`src/rtl/spi_sha_pkg.sv`:
```
// Shared constants, FSM encoding and word helpers for the SPI-to-SHA-256 bridge.
package spi_sha_pkg;

  localparam logic [3:0] OP_LOAD_FIRST  = 4'h1;
  localparam logic [3:0] OP_LOAD_NEXT   = 4'h2;
  localparam logic [3:0] OP_READ_DIGEST = 4'h3;
  localparam logic [3:0] STATUS_MAGIC   = 4'hA;

  typedef enum logic [2:0] {
    IDLE  = 3'd0,
    LOAD  = 3'd1,
    START = 3'd2,
    BUSY  = 3'd3,
    DUMP  = 3'd4
  } state_t;

  // Digest word 0 is the most significant 16 bits; {~idx, 4'hF} is its top bit index.
  function automatic logic [15:0] digest_word(input logic [255:0] digest, input logic [3:0] idx);
    return digest[{~idx, 4'hF} -: 16];
  endfunction

  function automatic logic [15:0] status_word(input logic dv, input logic err, input logic busy,
                                              input logic [8:0] cnt);
    return {STATUS_MAGIC, dv, err, busy, cnt};
  endfunction

endpackage

```
`src/rtl/spi_word_event.sv`:
```
// Edge detector turning the SPI slave word-done level and slave select into one-cycle pulses.
module spi_word_event (
  input  logic i_clk,
  input  logic i_rst,
  input  logic i_ss,
  input  logic i_word_done,
  output logic o_word_evt,
  output logic o_ss_rise
);

  logic word_done_r;
  logic ss_r;

  // Previous-cycle copies of the slave handshake lines.
  always_ff @(posedge i_clk) begin
    if (i_rst) begin
      word_done_r <= 1'b0;
      ss_r        <= 1'b1;
    end else begin
      word_done_r <= i_word_done;
      ss_r        <= i_ss;
    end
  end

  // The word is still stable in the fall cycle, so the event fires combinationally there.
  assign o_word_evt = word_done_r & ~i_word_done;
  assign o_ss_rise  = i_ss & ~ss_r;

endmodule

```
`src/rtl/spi_sha_bridge.sv`:
```
// Assembles SPI words into 512-bit SHA-256 blocks, launches the core and streams status/digest back.
module spi_sha_bridge
  import spi_sha_pkg::*;
(
  input  logic         i_clk,
  input  logic         i_rst,
  input  logic         i_ss,
  input  logic         i_word_done,
  input  logic [15:0]  i_word,
  output logic [15:0]  o_tx_data,
  input  logic         i_sha_ready,
  output logic         o_sha_start,
  output logic         o_sha_init,
  output logic [511:0] o_sha_block,
  input  logic         i_sha_valid,
  input  logic [255:0] i_sha_digest,
  output logic         o_err
);

  logic word_evt_s;
  logic ss_rise_s;

  spi_word_event u_word_event (
    .i_clk       (i_clk),
    .i_rst       (i_rst),
    .i_ss        (i_ss),
    .i_word_done (i_word_done),
    .o_word_evt  (word_evt_s),
    .o_ss_rise   (ss_rise_s)
  );

  state_t         state_r;
  logic [4:0]     wr_idx_r;
  logic [3:0]     tx_idx_r;
  logic           dv_r;
  logic [8:0]     cnt_r;
  logic [255:0]   digest_r;
  logic [15:0]    blk_r [32];

  state_t         state_s;
  logic [4:0]     wr_idx_s;
  logic [3:0]     tx_idx_s;
  logic           dv_s;
  logic [8:0]     cnt_s;
  logic           err_s;
  logic           start_s;
  logic           init_s;
  logic           blk_we_s;
  logic           dig_we_s;
  logic           busy_s;
  logic [15:0]    tx_s;
  logic [3:0]     opcode_s;

  assign opcode_s = i_word[15:12];

  // Next-state decode: word handling first, deselect abort applied last so it wins.
  always_comb begin
    state_s  = state_r;
    wr_idx_s = wr_idx_r;
    tx_idx_s = tx_idx_r;
    dv_s     = dv_r;
    cnt_s    = cnt_r;
    err_s    = o_err;
    init_s   = o_sha_init;
    start_s  = 1'b0;
    blk_we_s = 1'b0;
    dig_we_s = 1'b0;
    case (state_r)
      IDLE: begin
        if (word_evt_s) begin
          case (opcode_s)
            OP_LOAD_FIRST: begin
              state_s  = LOAD;
              wr_idx_s = 5'd0;
              dv_s     = 1'b0;
              init_s   = 1'b1;
            end
            OP_LOAD_NEXT: begin
              if (dv_r) begin
                state_s  = LOAD;
                wr_idx_s = 5'd0;
                dv_s     = 1'b0;
                init_s   = 1'b0;
              end else begin
                err_s = 1'b1;
              end
            end
            OP_READ_DIGEST: begin
              if (dv_r) begin
                state_s  = DUMP;
                tx_idx_s = 4'd0;
              end else begin
                err_s = 1'b1;
              end
            end
            default: err_s = 1'b1;
          endcase
        end else begin
          state_s = IDLE;
        end
      end
      LOAD: begin
        if (word_evt_s) begin
          blk_we_s = 1'b1;
          if (wr_idx_r == 5'd31) begin
            // Launch straight from the last word so start lands in the very next cycle.
            if (i_sha_ready) begin
              start_s = 1'b1;
              state_s = BUSY;
            end else begin
              state_s = START;
            end
          end else begin
            wr_idx_s = wr_idx_r + 5'd1;
          end
        end else begin
          state_s = LOAD;
        end
      end
      START: begin
        if (i_sha_ready) begin
          start_s = 1'b1;
          state_s = BUSY;
        end else begin
          state_s = START;
        end
        if (word_evt_s) begin
          err_s = 1'b1;
        end else begin
          err_s = o_err;
        end
      end
      BUSY: begin
        if (i_sha_valid) begin
          dig_we_s = 1'b1;
          dv_s     = 1'b1;
          cnt_s    = cnt_r + 9'd1;
          state_s  = IDLE;
        end else begin
          state_s = BUSY;
        end
        if (word_evt_s) begin
          err_s = 1'b1;
        end else begin
          err_s = o_err;
        end
      end
      DUMP: begin
        if (word_evt_s) begin
          if (tx_idx_r == 4'd15) begin
            state_s = IDLE;
          end else begin
            tx_idx_s = tx_idx_r + 4'd1;
          end
        end else begin
          state_s = DUMP;
        end
      end
      default: state_s = IDLE;
    endcase

    if (ss_rise_s && ((state_r == LOAD) || (state_r == DUMP))) begin
      state_s = IDLE;
      err_s   = 1'b1;
      start_s = 1'b0;
    end else begin
      state_s = state_s;
    end
  end

  // Transmit word is derived from the next-cycle state so it updates right after the event.
  always_comb begin
    busy_s = (state_s == START) || (state_s == BUSY);
    if (state_s == DUMP) begin
      tx_s = digest_word(digest_r, tx_idx_s);
    end else begin
      tx_s = status_word(dv_s, err_s, busy_s, cnt_s);
    end
  end

  // State, control and output registers with synchronous reset.
  always_ff @(posedge i_clk) begin
    if (i_rst) begin
      state_r     <= IDLE;
      wr_idx_r    <= 5'd0;
      tx_idx_r    <= 4'd0;
      dv_r        <= 1'b0;
      cnt_r       <= 9'd0;
      digest_r    <= 256'd0;
      o_err       <= 1'b0;
      o_sha_start <= 1'b0;
      o_sha_init  <= 1'b0;
      o_tx_data   <= 16'hA000;
      for (int i = 0; i < 32; i++) begin
        blk_r[i] <= 16'h0000;
      end
    end else begin
      state_r     <= state_s;
      wr_idx_r    <= wr_idx_s;
      tx_idx_r    <= tx_idx_s;
      dv_r        <= dv_s;
      cnt_r       <= cnt_s;
      o_err       <= err_s;
      o_sha_start <= start_s;
      o_sha_init  <= init_s;
      o_tx_data   <= tx_s;
      if (dig_we_s) begin
        digest_r <= i_sha_digest;
      end
      if (blk_we_s) begin
        blk_r[wr_idx_r] <= i_word;
      end
    end
  end

  for (genvar g = 0; g < 32; g++) begin : g_flat
    assign o_sha_block[511 - 16*g -: 16] = blk_r[g];
  end

endmodule

```
`config.mk`:
```
export PLATFORM = ihp-sg13g2
export DESIGN_NAME = spi_sha_bridge
export DESIGN_NICKNAME = d
export VERILOG_FILES = /design/src/rtl/spi_sha_pkg.sv /design/src/rtl/spi_word_event.sv /design/src/rtl/spi_sha_bridge.sv
export SDC_FILE = /design/constraint.sdc
export NUM_CORES = 1
export LEC_CHECK = 0
export BUFFER_PORTS_ARGS = -buffer_cell sg13g2_buf_2
export CORE_UTILIZATION = 30
export CTS_CLUSTER_DIAMETER = 40
export CTS_CLUSTER_SIZE = 7
export DETAILED_ROUTE_END_ITERATION = 6
export PLACE_DENSITY = 0.47
export SYNTH_ARGS = -nofsm -noshare
export SYNTH_HDL_FRONTEND = slang
export SYNTH_SLANG_ARGS = --single-unit
```
`constraint.sdc`:
```
create_clock -name i_clk -period 1.9 [get_ports i_clk]
set_input_delay 0.19 -clock i_clk [delete_from_list [all_inputs] [get_ports i_clk]]
set_output_delay 0.19 -clock i_clk [all_outputs]
set_load 0.01 [all_outputs]
```
== After elaboration in Yosys (flattened, before gate mapping) ==
Memories as Yosys holds them, arrays and structs flattened.
Cells that the tools add are included.
Operators by class
  multiplexer cells: 55
  shift-type cells: 1
  equal/unequal tests: 18
  add/sub/neg operators: 3
  bitwise operators: 6
  reductions and logical operators: 14
Operators with widths (number)
  $shiftx 271x9->16: 1
  $mux 5: 5
  $mux 3: 8
  $mux 1: 22
  $mux 4: 5
  $pmux 5 s2: 2
  $mux 9: 2
  $mux 16: 1
  $reduce_or 16->1: 1
  $pmux 3 s5: 1
  $eq 3x2->1 const B: 4
  $mux 12: 1
  $pmux 1 s2: 5
  $reduce_or 2->1: 5
  $add 9x1->9 const B: 1
  $pmux 3 s3: 1
  $eq 4x2->1 const B: 2
  $pmux 4 s2: 1
  $eq 3x3->1 const B: 2
  $reduce_and 6->1: 1
  $add 5x1->5 const B: 1
  $eq 5x5->1 const B: 1
  $add 4x1->4 const B: 1
  $eq 4x1->1 const B: 1
  15 further kinds: 22
Word-level totals
  memories: 1
  register bits: 299
  memory bits (writable): 512
  output and inout bits: 531
Memories
  blk_r: words 32, width 16, read ports 32, clocked after Yosys merged registers in 0, wr ports 32, RTL line spi_sha_bridge.sv:38  | logic [15:0] blk_r [32];

== Longest topological paths before layout ==
Gate-level depths: netlist of the first run.
  word-level depth: 9
  gate-level depth with buffers: 14

== Cells and area by module ==
A second synthesis of the first run with hierarchy kept.
Second synthesis, totals
  cell total of the unflattened synthesis: 3815
  area total of the unflattened synthesis: 70748.3 um^2
Modules (own cells, without submodules)
  spi_sha_bridge: cells an instance 3808, times used 1, seq. area each 39631.9 um^2, area each 70606.8 um^2
  spi_word_event: cells an instance 7, times used 1, seq. area each 98.0 um^2, area each 141.5 um^2

== Worst setup path before layout of the first run ==
Ideal clock, no wire load.
  kind: register to register
  from: register state_r[1]
  to: register o_tx_data[5]
  clock period less this slack: 1.629 ns
  cell stages (with the launch flop): 14
  setup slack: 0.271 ns
  data required time: 1.779 ns
  setup time: 0.121 ns
  arrival time: 1.508 ns
  cells stage by stage: dfrbpq_1 -> buf_8 -> or2_1 -> buf_4 -> or3_1 -> buf_4 -> a221oi_1 -> buf_8 -> buf_16 -> mux2_1 -> nor3_1 -> nor2_1 -> a221oi_1 -> nor2_1
On the way
  word-level cells in the longest chain between the ends: 7
RTL lines
  start: declaration: RTL line spi_sha_bridge.sv:32  | state_t state_r;
  start signal: assignment: RTL line spi_sha_bridge.sv:198  | state_r <= state_s;
  branches (longest 6 deep; another with $shiftx 271x9->16)
  $mux 12 (*): RTL line spi_sha_bridge.sv:174  | if (state_s == DUMP) begin
  end signal: assignment: RTL line spi_sha_bridge.sv:206  | o_tx_data <= tx_s;
  end: declaration: RTL line spi_sha_bridge.sv:10  | output logic [15:0] o_tx_data,
Mark *: on every way between the ends.
A chain may end at the register's enable or synchronous reset.

== Worst setup path after layout of the first run ==
  from: register u_word_event.word_done_r
  to: register o_tx_data[11]
On the way
  word-level cells in the longest chain between the ends: 6
RTL lines
  start: declaration: RTL line spi_word_event.sv:11  | logic word_done_r;
  start signal: assignment: RTL line spi_word_event.sv:20  | word_done_r <= i_word_done;
  $and 1x1->1 (*): RTL line spi_word_event.sv:26  | assign o_word_evt = word_done_r & ~i_word_done;
  $mux 4, or another cell as far along: RTL line spi_sha_bridge.sv:149  | if (word_evt_s) begin
  $pmux 4 s2 or $pmux 3 s5 (tied branches): RTL line spi_sha_bridge.sv:68  | case (state_r)
  $not 4->4 or $mux 3 (tied branches): RTL line spi_sha_pkg.sv:19, spi_sha_bridge.sv:162
  $shiftx 271x9->16 or $eq 3x3->1 (tied branches): RTL line spi_sha_pkg.sv:19, spi_sha_bridge.sv:174
  $mux 12 (*): RTL line spi_sha_bridge.sv:174
Every way passes the cells marked *; elsewhere a longest branch is shown, timed or not.

==> impl_metrics.yaml, run 1 <==
setup_path:
  crit_path_max_incr_delay_ns: 0.34
  arrival_ns: 2.29
  worst_ep_required_time_ns: 2.21
  cpMostUsedCell: "buf_8"
  critPathLaunchType: "register"
  rr_startpoint: "u_word_event.word_done_r"
  reg2reg_slack_ns: -0.08
  crit_type: "reg -> reg"
  cp_cell_sequence: "nand3b_1, or3_1, a221oi_1, buf_8, buf_8, mux4_1, o21ai_1, or2_1, a21oi_2"
  worst_setup_path_end_kind: "register"
  r2r-end: "o_tx_data[11]"
  cp-endpoint: "o_tx_data[11]"
  critical_path_peak_fanout: 7
  critical_path.slowest_cell: "o21ai_1"
  crit_start: "u_word_event.word_done_r"
  rr_worst_depth: 9
power_and_ir_drop:
  max-vdd-ir-drop_mv: 14.8
  combinationalPowerShare_pct: 2.4
  p_int_uw: 46700
  p_leak_uw: 8.63
  p_switching_uw: 9040
  switching_share_pct: 16.2
  power_frac_seq_pct: 41.5
  clkPwrFrac_pct: 56.1
  power_uw: 55700
  power_density_nw_per_um2: 539
timing:
  hold_violations: 0
  slew_viol_final: 0
  finalSetupViolCount: 2
  period_share_pct: 104
  rsz0062_at_grt: "true"
  worst_pin_slew_ns: 0.417
  slew_headroom_pct: 83.4
  max_freq_mhz: 505
  clock_skew_ns: 0.0236
  layout_min_cycle_time_ns: 1.98
  drv_fanout: 1
  whs_ns: 0.110
  setup_ws_ns: -0.0819
cts:
  cts_tree: "done"
  clock-sinks: 811
  cts_inserted_buffers: 260
  clk_root_buffer_cell: "buf_16"
  ctsHtreeMaxLevel: 5
  clk_pin_slew_ns: 0.02
  cts_buffer_depth: 4
  insertion_delay_ns: 0.45
logic_synthesis:
  synth.avg_cell_area_sq_um: 18.8
  syn_area_sq_um: 69400
  yosys.area.top_type_share_pct: 57.3
  ys.flop_type: "dfrbpq_1"
  synthCells: 3692
  synth.area.top_cells: "dfrbpq_1 (57%), mux2_1 (8.5%), nand2_1 (8.2%), nor2b_1 (4.2%), a21oi_1 (3.9%)"
  yosysTopAreaCell: "dfrbpq_1"
  synth_cell_types: 39
  synthMuxAreaShare_pct: 10.6
  ys_warn_count: 1
  yosys.area_share.simple_pct: 18.2
  ys_ff_latch: 811
  synth_xor_area_share_pct: 0.209
  ys_seq_area_share_pct: 57.3
  synth_compound_area_share_pct: 7.55
  synth_comb_area_leader: "simple AND/OR/NAND/NOR gates"
route:
  antenna_left: 0
  route.metal4.wl_um: 3890
  drc_errors: 0
  vias: 33000
  wl_metal2_um: 116000
  dr.pass1.iters: 5
  dr_wl_metal3_um: 103000
  wl_um: 224000
  wl_per_cell_um: 35.7
  viasPerCell: 5.26
  drtIter0Drc: 1647
floorplanning:
  die_area_sq_um: 266000
  fp.dieH_um: 516
  num_tap_cells: 0
  core_sq_um: 229000
  start_util_pct: 30.3
  row_count: 126
  io_pins: 809
  die_w_um: 516
placement:
  io_buffers: 808
  routabilityCongestion: 0.587
  place_ws_ns: -0.265
  dp_hpwl_um: 178000
run_status:
  violations: "max-fanout violations, negative setup slack"
  outcome: "finished with violations"
global_route:
  antenna_found_initial: 5
  grt_pass1_wl_um: 308000
  grt_usage_pct: 10.6
  grt_overflow: 0
  grt_max_degree: 17
  grt_pass1_vias: 34900
final_layout:
  fillers: 13500
  layout_common_cells: "buf_2 (902), tiehi (811), dfrbpq_1 (810)"
  synthToLayoutAreaGrowth_pct: 49.2
  layout_commonest_cell: "buf_2"
  final_nets: 6371
  drive_gt1_share_pct: 22.7
worst_hold_path:
  holdCritPathClass: "in -> reg"
job:
  drv_cap: 0
worst max-delay path: cells and delay by family, from the launching register on:
| kind | cells | cell delay, ns |
|---|---|---|
| buffers and inverters | 2 | 0.28 |
| muxes | 1 | 0.14 |
| AOI/OAI and AO/OA | 3 | 0.71 |
| DFF | 1 | 0.19 |
| and+or+nand+nor | 3 | 0.52 |
kinds of logic after synthesis:
| kind of cell | after synthesis |
|---|---|
| AOI/OAI and AO/OA | 561 |
| other | 1 |
| muxes | 364 |
| buffers and inverters | 412 |
| DFF | 811 |
| xor gates and xnor gates | 10 |
| and+or+nand+nor | 1533 |
repair_timing:
item | CTS | global route
setup endpoints to repair | 6 | 21
endpoints found under the hold margin | 275 | 0
pin swaps | 8 | 17
resized for setup | 11 | 37
setup buffers | 8 | 6
hold buffers | 269 | 0
Yosys cell counts (36+ instances only):
master / count
nor2b_1: 318
dfrbpq_1: 811
nor2_1: 63
o21ai_1: 221
nand2b_1: 207
nand3_1: 36
buf_8: 47
buf_4: 61
buf_2: 43
buf_1: 224
mux2_1: 326
a21oi_1: 295
nor3_1: 42
mux4_1: 38
nand2_1: 781
registers in the layout, indices dropped and copies added (netlist names):
register and flops:
blk_r 512, state_r 3, dv_r 1, o_err 1, tx_idx_r 4, wr_idx_r 5, u_word_event.ss_r 1, o_sha_init 1
o_tx_data 16, digest_r 256, u_word_event.word_done_r 1, o_sha_start 1, cnt_r 9
layer usage:
layer / track usage (%) / vias to the layer above / part of all wire, %
Metal1: - / 17100 / -
Metal4: 0.160 / 6 / 1.7
Metal5: 0 / - / 0.0085
Metal3: 17.7 / 464 / 46
Metal2: 25.0 / 15400 / 52
stage by stage:
step	utilization [%]	cells	instance area (sq um)	TNS, ns
after floorplan	-	4502	75300	0
after global placement	36.9	5548	84400	-1.31
after detailed placement	36.9	5551	84400	-1.11
after CTS	45.1	6262	103000	-0.113
after global routing	45.2	6265	103000	-0.733
final	45.2	6266	103000	-0.108
worst min path at each step:
| stage | startpoint | end | slack, ns | cells past startpoint |
|---|---|---|---|---|
| final | i_rst | dv_r | 0.11 | 3 |
| after global routing | i_word[10] | blk_r[23][10] | 0.009 | 2 |
| after CTS | i_word[6] | blk_r[8][6] | 0.01 | 3 |
| after detailed placement | digest_r[187] | digest_r[187] | 0.29 | 2 |
| after global placement | digest_r[94] | digest_r[94] | 0.29 | 2 |
| after floorplan | digest_r[5] | digest_r[5] | 0.28 | 2 |
final cells by class:
cell class | instances | area (sq um) | share of cell area [%]
diodes | 1 | 5.44 | 0.00526
clock buffers | 316 | 13500 | 13.1
clock inverters | 118 | 822 | 0.794
inverters | 35 | 191 | 0.184
multi-input cells | 2468 | 25400 | 24.6
flip-flops and latches | 811 | 39700 | 38.4
tie cells | 811 | 5890 | 5.69
repair buffers | 1706 | 17900 | 17.3
power groups by stage:
stage / Sequential [uW] / Combinational (uW) / Clock, uW
floorplan: 23300 / 444 / 0
global placement: 23300 / 961 / 0
detailed placement: 23300 / 957 / 0
CTS: 23200 / 1310 / 31400
global route: 23100 / 1460 / 32300
finish: 23200 / 1330 / 31200
(Power assumes the default switching activity.)
==> run 2: changes to the inputs <==
--- a/config.mk
+++ b/config.mk
@@ -10,6 +10,8 @@
 export CTS_CLUSTER_DIAMETER = 40
 export CTS_CLUSTER_SIZE = 7
 export DETAILED_ROUTE_END_ITERATION = 6
+export GPL_TIMING_DRIVEN = 0
+export HOLD_SLACK_MARGIN = 0.12
 export PLACE_DENSITY = 0.47
 export SYNTH_ARGS = -nofsm -noshare
 export SYNTH_HDL_FRONTEND = slang
==> run 2 against run 1 <==
Net effect:
- the run still ends with max-fanout violations, negative setup slack unresolved
- die area did not move
- worst hold slack better by 0.11 ns
- clock-buffer cell count decreased by 4
- total power shrank 0.42%
- clock skew shrank 0.012 ns
- routed wire length increased by 14%
- sequential share of layout area down 1.0 points
- core utilization grew 1.2 points
- non-clock buffer count up 131
- global-route usage grew 1.4 points
- critical path type unchanged
- largest cell class unchanged
==> impl_metrics.yaml, run 2 (same netlist as run 1, synthesis figures left out) <==
run_status:
  outcome: "finished with violations"
  violations: "max-fanout violations, negative setup slack"
final_layout:
  stdcell_count: 6392
  layout_common_cells: "buf_2 (896), tiehi (811), dfrbpq_1 (807)"
  biggestRegsByFlops: "blk_r (512), digest_r (256), o_tx_data (16)"
  post-route-util_pct: 46.5
  diodes: 0
  synthToLayoutAreaGrowth_pct: 53.3
  final_nets: 6500
  drive_gt1_share_pct: 24.5
  fillers: 13300
  layout_commonest_cell: "buf_2"
  largest_reg_flops: 512
  regMostFlops: "blk_r"
floorplanning:
  fp.dieH_um: 516
  num_tap_cells: 0
  die_area_sq_um: 266000
  start_util_pct: 30.3
  row_count: 126
  core_sq_um: 229000
  die_w_um: 516
  io_pins: 809
power_and_ir_drop:
  p_leak_uw: 8.52
  power_density_nw_per_um2: 522
  max-vdd-ir-drop_mv: 32.9
  p_switching_uw: 9130
  p_int_uw: 46400
  power_frac_seq_pct: 41.7
  switching_share_pct: 16.5
  combinationalPowerShare_pct: 2.6
  clkPwrFrac_pct: 55.6
setup_path:
  reg2reg_slack_ns: -0.44
  rr_worst_depth: 13
  worst_ep_required_time_ns: 2.21
  r2r-end: "o_tx_data[2]"
  worst_setup_path_end_kind: "register"
  arrival_ns: 2.65
  crit_type: "reg -> reg"
  cp-endpoint: "o_tx_data[2]"
  critical_path_peak_fanout: 8
  crit_start: "state_r[0]"
  critPathLaunchType: "register"
  rr_startpoint: "state_r[0]"
route:
  viasPerCell: 5.45
  wl_um: 254000
  antenna_left: 0
  dr.pass1.iters: 5
  drtIter0Drc: 2147
  drc_errors: 0
  wl_per_cell_um: 39.8
  vias: 34800
timing:
  setup_ws_ns: -0.440
  layout_min_cycle_time_ns: 2.34
  rsz0062_at_grt: "true"
  drv_fanout: 1
  slew_headroom_pct: 76.0
  period_share_pct: 123
  clock_skew_ns: 0.0116
  hold_violations: 0
  slew_viol_final: 0
  worst_pin_slew_ns: 0.601
  finalSetupViolCount: 16
  max_freq_mhz: 427
placement:
  io_buffers: 792
  dp_hpwl_um: 204000
  routabilityCongestion: 0.575
  dpl.cell_count: 5587
  place_ws_ns: -2.20
global_route:
  grt_overflow: 0
  grt_pass1_vias: 36000
  grt_max_degree: 17
  grt_usage_pct: 12.0
  grt_pass1_wl_um: 340000
  antenna_found_initial: 6
cts:
  ctsHtreeMaxLevel: 5
  clk_root_buffer_cell: "buf_16"
  clock-sinks: 811
  cts_tree: "done"
  cts_inserted_buffers: 258
  clk_pin_slew_ns: 0.02
  cts_buffer_depth: 4
  insertion_delay_ns: 0.44
worst_hold_path:
  holdCritPathClass: "in -> reg"
job:
  drv_cap: 0
## run 2: how the worst min path moves through the flow
stage | endpoint | start | cells past startpoint
finish | o_err | i_word_done | 6
global route | digest_r[212] | i_sha_digest[212] | 4
CTS | o_err | i_word_done | 6
detailed placement | o_sha_init | o_sha_init | 2
global placement | o_sha_init | o_sha_init | 2
floorplan | digest_r[5] | digest_r[5] | 2
## run 2: what timing repair did
item	in CTS	in global routing
endpoints found under the hold margin	304	0
setup buffers	63	48
gates resized for setup	282	124
hold buffers	279	0
pin swaps	38	41
endpoints found under the setup margin	607	518
## run 2: final cells by class
| type | instances | area [sq um] | share of cell area, % |
|---|---|---|---|
| plain buffers | 367 | 4410 | 4.14 |
| clock buffers | 312 | 13300 | 12.5 |
| clock inverters | 118 | 822 | 0.773 |
| inverters | 35 | 191 | 0.179 |
| multi-input cells | 2468 | 25700 | 24.2 |
| flip-flops and latches | 811 | 39700 | 37.4 |
| tie cells | 811 | 5890 | 5.54 |
| repair buffers | 1470 | 16300 | 15.3 |
## run 2: power by group through the flow
stage	clock network [uW]	logic (uW)	registers [uW]
finish	30900	1470	23200
detailed placement	0	1080	23300
CTS	31000	1450	23200
floorplan	0	444	23300
global placement	0	973	23300
global route	31800	1610	23100
## run 2: routing by layer
layer   share of wire [%]  global-route usage [%]  wire [um]
Metal3                 45                    19.5     114000
Metal2                 52                    28.7     131000
Metal5              0.040                       0        103
Metal4                3.4                   0.463       8740
## run 2: worst max-delay path, stage by stage, from the launching register on
cell      delay, ns
dfrbpq_2       0.19
or2_1          0.12
buf_8          0.08
buf_1          0.07
or3_1          0.16
a221oi_1       0.25
buf_8          0.15
buf_16         0.08
buf_16         0.08
buf_8          0.11
mux4_1         0.20
o21ai_1        0.43
o21ai_1        0.16
and4_1         0.13
## run 2: stage by stage
| step | instance area [sq um] | TNS, ns | hold slack, ns | total power (uW) |
|---|---|---|---|---|
| 6_report | 106000 | -4.80 | 0.219 | 55500 |
| 5_1_grt | 106000 | -8.47 | 0.195 | 56600 |
| 4_1_cts | 105000 | -5.49 | 0.139 | 55600 |
| 3_5_place_dp | 84600 | -315.02 | 0.279 | 24400 |
| 3_3_place_gp | 82400 | -85.54 | 0.277 | 24300 |
| 2_1_floorplan | 75300 | 0 | 0.275 | 23800 |
